<file path="config.mk">
export PLATFORM = asap7
export DESIGN_NAME = seq_detector_prog
export DESIGN_NICKNAME = d
export VERILOG_FILES = /design/src/rtl/seq_detector_prog.sv
export SDC_FILE = /design/constraint.sdc
export NUM_CORES = 1
export LEC_CHECK = 0
export BUFFER_PORTS_ARGS = -buffer_cell BUFx4_ASAP7_75t_R
export CORE_ASPECT_RATIO = 0.7
export CORE_MARGIN = 0.75
export CORE_UTILIZATION = 46
export CORNER = WC
export DETAILED_ROUTE_END_ITERATION = 7
export PLACE_DENSITY_LB_ADDON = 0.3
export SYNTH_ARGS = -nofsm -noshare
export SYNTH_HDL_FRONTEND = slang
export SYNTH_SLANG_ARGS = --single-unit
</file>
<file path="constraint.sdc">
# times in ps, capacitances in fF
create_clock -name clk -period 990 [get_ports clk]
set_input_delay 99 -clock clk [delete_from_list [all_inputs] [get_ports clk]]
set_output_delay 99 -clock clk [all_outputs]
set_load 10 [all_outputs]
</file>
<file path="src/rtl/seq_detector_prog.sv">
// seq_detector_prog: runtime-programmable serial sequence detector.
// Compares the last LEN sampled bits of x against a loadable pattern with a
// per-bit don't-care mask, and keeps a saturating count of detections.
module seq_detector_prog #(
  parameter int             LEN     = 4,
  parameter logic [LEN-1:0] PATTERN = 4'b1010,
  parameter int             CNT_W   = 8
) (
  input  logic             clk,
  input  logic             rst,
  input  logic             en,
  input  logic             x,
  input  logic             overlap,
  input  logic             pat_load,
  input  logic [LEN-1:0]   pat_in,
  input  logic [LEN-1:0]   mask_in,
  input  logic             clr_count,
  output logic             match,
  output logic [CNT_W-1:0] match_count,
  output logic             count_sat
);

  localparam int FILL_W = $clog2(LEN + 1);
  localparam logic [FILL_W-1:0] FILL_FULL   = FILL_W'(LEN);
  localparam logic [FILL_W-1:0] FILL_THRESH = FILL_W'(LEN - 1);

  // Only the LEN-1 most recent bits are kept: together with the incoming x
  // they form the full LEN-bit window, and the oldest bit would be shifted out
  // before it could ever be compared again.
  logic [LEN-2:0]    hist;
  logic [FILL_W-1:0] fill;
  logic [LEN-1:0]    pat;
  logic [LEN-1:0]    mask;

  logic [LEN-1:0]    nxt;
  logic [FILL_W-1:0] fill_inc;
  logic              hit;

  // Candidate window, saturating fill increment and the detection decision
  always_comb begin
    nxt      = {hist, x};
    fill_inc = (fill == FILL_FULL) ? FILL_FULL : fill + FILL_W'(1);
    hit      = 1'b0;
    if (en && !pat_load && (fill >= FILL_THRESH))
      hit = ((nxt & mask) == (pat & mask));
  end

  // Pattern/mask registers, shift history, fill level and the match pulse
  always_ff @(posedge clk) begin
    if (!rst) begin
      hist  <= '0;
      fill  <= '0;
      pat   <= PATTERN;
      mask  <= '1;
      match <= 1'b0;
    end else if (pat_load) begin
      pat   <= pat_in;
      mask  <= mask_in;
      hist  <= '0;
      fill  <= '0;
      match <= 1'b0;
    end else if (en) begin
      hist  <= nxt[LEN-2:0];
      match <= hit;
      if (!overlap && hit)
        fill <= '0;
      else
        fill <= fill_inc;
    end else begin
      match <= 1'b0;
    end
  end

  // Saturating match counter with sticky saturation flag; a clear wins over a hit
  always_ff @(posedge clk) begin
    if (!rst) begin
      match_count <= '0;
      count_sat   <= 1'b0;
    end else if (clr_count) begin
      match_count <= '0;
      count_sat   <= 1'b0;
    end else if (hit && (match_count != {CNT_W{1'b1}})) begin
      match_count <= match_count + CNT_W'(1);
      if ((match_count + CNT_W'(1)) == {CNT_W{1'b1}})
        count_sat <= 1'b1;
    end
  end

endmodule
</file>
### After elaboration in Yosys (flattened, before gate mapping)

Cells that the tools add are included.
Widths: inputs -> output; s select.

* bits in registers: 24
* output and inout bits: 10
* logic and storage cells: 31
* bits of input ports: 15

* bitwise gates (word level): 4
* reduce and logical (&&, ||, !) cells: 10
* equality and inequality tests: 4
* add/subtract/negate cells: 2
* magnitude comparators: 1
* multiplexer cells: 3

Operators with widths (number)
* $add 8x1->8 const B: 1
* $and 4x4->4: 2
* $eq 8x8->1 const B: 1
* $ne 8x8->1 const B: 1
* $mux 3: 2
* $eq 4x4->1: 1
* $logic_and 1x1->1: 4
* $reduce_or 2->1: 2
* $add 3x1->3 const B: 1
* $eq 3x3->1 const B: 1
* $ge 3x2->1 const B: 1
* $reduce_or 3->1: 1
* $logic_not 1->1: 2
* $not 1->1: 2
* $reduce_and 2->1: 1
* $mux 1: 1

### Longest topological paths before layout

Gate-level depths: netlist of run 1.

* word-level depth: 6
* mapped depth: 7
* depth with buffers taken out: 5

### Worst setup path before layout of run 1

No wires, ideal clock.

* kind: register to register
* start: reg hist[0]
* end: reg match_count[2]
* library setup time: 27.3 ps
* required time: 962.7 ps
* path buffers: 2
* path slack: 574.8 ps
* stages on the path, launching flop included: 8
* arrival: 387.9 ps
* clock period less this slack: 415.2 ps
* cell sequence: DFFHQNx1 > XOR2x1 > AO222x2 > OR4x1 > BUFx6f > OAI21x1 > OA211x2 > BUFx3

* longest elaborated chain between the ends: 4

Ends and longest elaborated chain
* start: declaration: RTL line 30 `logic [LEN-2:0] hist;`
* start signal: assignment: RTL line 63 `hist <= nxt[LEN-2:0];`
* $and 4x4->4: RTL line 45 `hit = ((nxt & mask) == (pat & mask));`
* $eq 4x4->1: RTL line 45
* $mux 1: RTL line 44 `if (en && !pat_load && (fill >= FILL_THRESH))`
* $logic_and 1x1->1: RTL line 82 `end else if (hit && (match_count != {CNT_W{1'b1}})) begin`
* end signal: assignment: RTL line 83 `match_count <= match_count + CNT_W'(1);`
* end: declaration: RTL line 19 `output logic [CNT_W-1:0] match_count,`

No other way between the ends.
A chain may end at the register's enable or synchronous reset.

### Final worst setup path of run 1

* start: reg hist[0]
* end: reg count_sat

* longest elaborated chain between the ends: 5

Ends and longest elaborated chain
* $and 4x4->4: RTL line 45
* $eq 4x4->1: RTL line 45
* $mux 1: RTL line 44
* $logic_and 1x1->1: RTL line 82
* $reduce_and 2->1 (no source line)
* end signal: assignment: RTL line 78 `count_sat <= 1'b0;`
* end signal: assignment: RTL line 81 `count_sat <= 1'b0;`
* end signal: assignment: RTL line 85 `count_sat <= 1'b1;`
* end: declaration: RTL line 20 `output logic count_sat`

No other way between the ends.

==> run metrics, run 1 <==
CTS Buf Count=3; Fmax=around 2300 MHz; Fillers=200; Max IR drop VDD=0.830 mV; CTS Buffer Depth=2; Reg area=approximately 7 um2; flop2flop setup slack=around 560 ps; reg2reg start=hist[0]; RSZ-0062 raised after global routing=no; Max transition margin=roughly two fifths; Gate Count Post-Synth=144; Clock Pin Slew Worst Setup and Hold Paths=a little over 60 ps; Die Span Y=6.78 um; largest net degree at the start of global routing=18; IO buf count=24; P_leak=0.273 uW; Hold Fails Final Rpt=0; H-tree depth=1; DRC violations left=0; Final Setup Violations=0; grt ovf=0; I/O pin cnt=25; switching power=9.30 uW; vias=1,229; row cnt=19; hold endpoint=count_sat; Worst Setup End Kind=flip-flop; most frequent cells in the layout=DFFHQNx1, BUFx4, INVx1, NAND2x1, OR2x2; footprint of the multi-input gates=~9.6 um2; final setup TNS=0 ps; DRT antenna net count=0; DR pass1 iterations=3; Final GP Congestion=0.538; worst setup path category=flip-flop to flip-flop; Starting Density=~48%; CP Launch Type=flip-flop; Total GRT Usage=6.67%; path depth of the worst reg2reg path=5; Synth cell types=31; clk_skew=6.85 ps; Max-Cap Viols=0; area grow syn2layout=16.7%; core area=38.5 um2; vias in the first global route=1,171; CP required=1041 ps; Post-Syn Area per Cell=0.127 um2; Post-Place Cells=196; Sequential Power Share=60.2%; Yosys reg bits=24; CTS root buf=BUFx2; Worst Hold Depth=1; post-CTS sizing=0; Switching Share=23.5%; hold_buf cts=0; synthesized net count=159; critical path fanouts, max=8; worst hold path type=flip-flop to flip-flop; CP arrival=482 ps; Clock Latency Late Sink=72 ps; hold_sp=count_sat; DR iter-0 viols=12; cell area after synthesis=between 15 and 20 um2; first-pass GRT wire length=between 500 and 600 um; WL/cell=1.46 um; Final Non-Filler Cells=200; Worst-Margin Slew=198 ps; Avg Vias per Cell=6.15; Int Pwr=30.1 uW; Final Net Count=roughly 180; worst setup margin=560 ps; FF-to-FF End=count_sat; Logic pwr share=13.4%; die area=61.3 um2; DPL Wire Length=237 um; fraction of layout cells with a size suffix above 1=40.7%; Placement Setup Slack=553 ps; fin crit share=43.4%; Routed WL=291 um; ant diodes=0; outcome=complete, no violations; Setup Fix Bufs, Post-CTS=0; Tmin final=430 ps; Ys Warns=1; CTS tree=done; Die Wd=9.04 um; CTS sink count=24; power density cells=approximately 1900 nW/um2; sequential share of the synthesized area=38.2%; Clock power frac=about a quarter; final max-slew violation count=0
[power by group through the flow]
stage                     registers [uW]  clock network [uW]  logic [uW]
after floorplan                     24.7                   0        3.94
after global placement              24.8                   0        5.27
after detailed placement            24.8                   0        5.34
after CTS                           23.9                10.6        5.35
after global routing                23.9                11.3        5.63
final                               23.9                10.5        5.32
[critical path: stages, from the launching register on]
cell      delay (ps)
DFFHQNx1         119
XOR2x1            52
AO222x2           68
OR4x1             93
OR3x1             61
OAI21x1           14
[how the worst max path moves through the flow]
| stage | slack (ps) | end | start |
|---|---|---|---|
| CTS | 562 | count_sat | hist[0] |
| global placement | 557 | count_sat | x |
| floorplan | 575 | match_count[2] | hist[0] |
| detailed placement | 553 | count_sat | x |
| finish | 560 | count_sat | hist[0] |
| global route | 552 | count_sat | hist[0] |
[metrics by stage]
stage,area (um2),utilization [%],hold slack (ps),total power [uW]
4_1_cts,21.4,55.5,75.9,39.8
6_report,21.4,55.5,75.7,39.6
5_1_grt,21.4,55.5,71.9,40.8
2_1_floorplan,18.3,-,74.1,28.6
3_3_place_gp,21.0,54.6,77.2,30.1
3_5_place_dp,21.0,54.6,76.3,30.2
[area by class of cell]
cell class | count | share of cell area, %
multi-input cells | 90 | 44.8
flip-flops and latches | 24 | 32.8
inverters | 20 | 4.16
well taps | 38 | 5.19
repair buffers | 24 | 11.5
clock buffers | 4 | 1.57
[Yosys cell counts]
cell type / instances / share of area, %
OR5x1: 1 / 0.64
XOR2x1: 1 / 0.96
XNOR2x1: 1 / 0.96
BUFx3: 2 / 0.96
AO21x1: 9 / 4.3
OA31x2: 1 / 1.2
OR4x2: 1 / 0.64
OA222x2: 1 / 0.96
AND3x1: 6 / 2.9
OR2x2: 10 / 4.8
OR4x1: 3 / 1.7
XOR2x2: 3 / 2.6
DFFHQNx1: 24 / 38
OAI21x1: 3 / 1.9
XNOR2x2: 3 / 2.6
AO222x2: 1 / 0.96
NOR3x1: 1 / 0.88
AND4x1: 3 / 1.7
BUFx6f: 1 / 0.80
OA21x2: 5 / 2.8
AOI211x1: 1 / 0.96
AOI21x1: 1 / 0.64
BUFx2: 7 / 2.8
AND2x2: 3 / 1.4
NOR2x1: 4 / 1.9
INVx1: 19 / 4.5
OR3x1: 6 / 2.9
INVx2: 1 / 0.32
OA211x2: 9 / 5.7
NAND2x1: 12 / 5.7
AND5x1: 1 / 0.64
[per-layer routing]
| metal | GRT usage (%) | vias up | routed length [um] |
|---|---|---|---|
| M5 | 1.83 | 0 | 10 |
| M1 | - | 516 | - |
| M4 | 2.85 | 12 | 26 |
| M2 | 16.2 | 627 | 130 |
| M6 | 0 | 0 | 0 |
| M3 | 11.9 | 74 | 125 |
| M7 | 0 | - | 0 |
[state kept, by name, summed over array words and instances, names as in the netlist]
| signal | cells |
|---|---|
| count_sat | 1 |
| pat | 4 |
| mask | 4 |
| match | 1 |
| fill | 3 |
| hist | 3 |
| match_count | 8 |
[cells by family after synthesis]
group                  share of synthesized area, %
flip-flops                                     38.2
AO/OA/AOI/OAI                                  19.4
XOR/XNOR                                       7.17
AND/OR/NAND/NOR                                25.7
buffers and inverters                          9.40
Note: power is estimated with default switching activity, not from simulation.
==> run 2: changes to the inputs <==
clock period = 380 ps   (was 990 ps; I/O delays follow)
==> run 2 against run 1 <==
Net effect:
- the run now ends with setup timing unresolved
- largest power group unchanged
- setup slack worse by 580 ps
- wire length is 13% higher
- total power grew to 2.6 times the previous value
- worst hold slack worse by 64 ps
==> run metrics, run 2 (same netlist as run 1, synthesis figures left out) <==
outcome=finished, violations left; violated checks=setup timing; worst setup margin=-19.5 ps; WL/cell=1.47 um; ant diodes=0; final max-slew violation count=0; CTS Buf Count=3; worst hold path type=primary input to flip-flop; Crit-path slowest cell=DFFHQNx1; I/O pin cnt=25; CTS root buf=BUFx2; Clock Latency Late Sink=~75 ps; biggest regs=match_count (8), mask (4), pat (4); fin crit share=105%; critical path fanouts, max=5; Max IR drop VDD=1.46 mV; H-tree depth=1; Buf/Inv on CP=1; core area=between 30 and 40 um2; Final Net Count=203; Starting Density=47.5%; vias in the first global route=between 1,000 and 1,500; Fmax=2500 MHz; DR iter-0 viols=13; largest net degree at the start of global routing=15; Final Setup Violations=8; P_leak=around 0.32 uW; clk_skew=just over 8 ps; Die Span Y=6.78 um; grt ovf=0; Routed WL=330 um; CP top delay family=flip-flops; CP Launch Type=flip-flop; CP required=434 ps; Tmin final=399 ps; Fillers=209; Max transition margin=56.2%; final core utilization=60.4%; Max-Cap Viols=0; CTS tree=done; CTS sink count=24; Avg Vias per Cell=6.06; Final GP Congestion=around 0.54; Clock Pin Slew Worst Setup and Hold Paths=66 ps; worst setup path category=flip-flop to flip-flop; RSZ-0062 raised after global routing=yes; area grow syn2layout=27.1%; DRT antenna net count=0; power density cells=4460 nW/um2; Hold Slack=11.5 ps; vias=around 1,400; die area=61.3 um2; Total GRT Usage=under 10%; Hold Fails Final Rpt=0; DRC violations left=0; first-pass GRT wire length=approximately 550 um; Worst Setup End Kind=flip-flop; CTS Buffer Depth=2; CP arrival=453 ps; max FFs per register=8; Die Wd=approximately 9.0 um; DR pass1 iterations=2; fraction of layout cells with a size suffix above 1=about half; row cnt=19; Worst-Margin Slew=140 ps; Largest Register=match_count; Worst path max stage delay=104 ps; critical-path cell list=BUFx3 > XOR2x2 > OA222x2 > AND4x2 > AO21x1 > AND3x1; DPL Wire Length=approximately 270 um; most frequent cells in the layout=DFFHQNx1, BUFx4, BUFx2, INVx1, NAND2x1; IO buf count=24
-- run 2: cell type report --
type,count,area [um2],area share [%]
Inverter,20,0.889,3.82
Clock inverter,1,0.0729,0.313
Multi-Input combinational cell,90,9.61,41.3
Clock buffer,3,0.219,0.940
Tap cell,38,1.11,4.76
Sequential cell,24,7.00,30.1
Timing Repair Buffer,49,4.36,18.7
-- run 2: metal layers --
layer  up-vias  global-route usage [%]  wire [um]
M6           0                       0          0
M2         708                    17.9        144
M3          74                    13.1        138
M4          17                    2.92         32
M1         564                       -          -
M7           -                       0          0
M5           0                    3.05         14
-- run 2: power by group --
group          leakage [uW]  internal, uW  switching, uW
Clock               0.00389          7.37           18.3
Sequential           0.0663          60.1           1.14
Combinational         0.246          9.91           6.61
-- run 2: worst register-to-register path, delay by kind of cell (launching register included) --
kind | cells | stage delay, ps
flip-flops | 1 | 104
AND/OR/NAND/NOR | 2 | 102
AO/OA/AOI/OAI | 2 | 85
XOR/XNOR | 1 | 47
buffers and inverters | 1 | 40
-- run 2: final timing paths --
check / start / end / slack [ps] / cells after the start
worst max register to register: pat[0] / match_count[3] / -19 / 6
worst max-delay path: pat[0] / match_count[3] / -19 / 6
worst min-delay path: pat_in[2] / pat[2] / 11 / 2
worst min register to register: count_sat / count_sat / 76 / 1
-- run 2: repair_timing --
| action | 4_1_cts | 5_1_grt |
|---|---|---|
| setup endpoints to repair | 8 | 9 |
| pin swaps | 9 | 9 |
| setup buffers | 6 | 1 |
| gates resized for setup | 3 | 1 |
| hold buffers | 0 | 0 |
-- run 2: through the flow --
stage | cell area [um2] | power (uW) | setup TNS (ps) | worst slack [ps] | instances
after global placement | 22.4 | 79.5 | -29.3 | -7.43 | 214
after detailed placement | 22.4 | 79.6 | -58.3 | -12.9 | 214
after global routing | 23.3 | 107 | -170 | -32.4 | 225
after CTS | 23.2 | 104 | -106 | -21.9 | 224
final | 23.3 | 104 | -75.9 | -19.5 | 225
after floorplan | 18.3 | 74.2 | -58.8 | -29.2 | 144
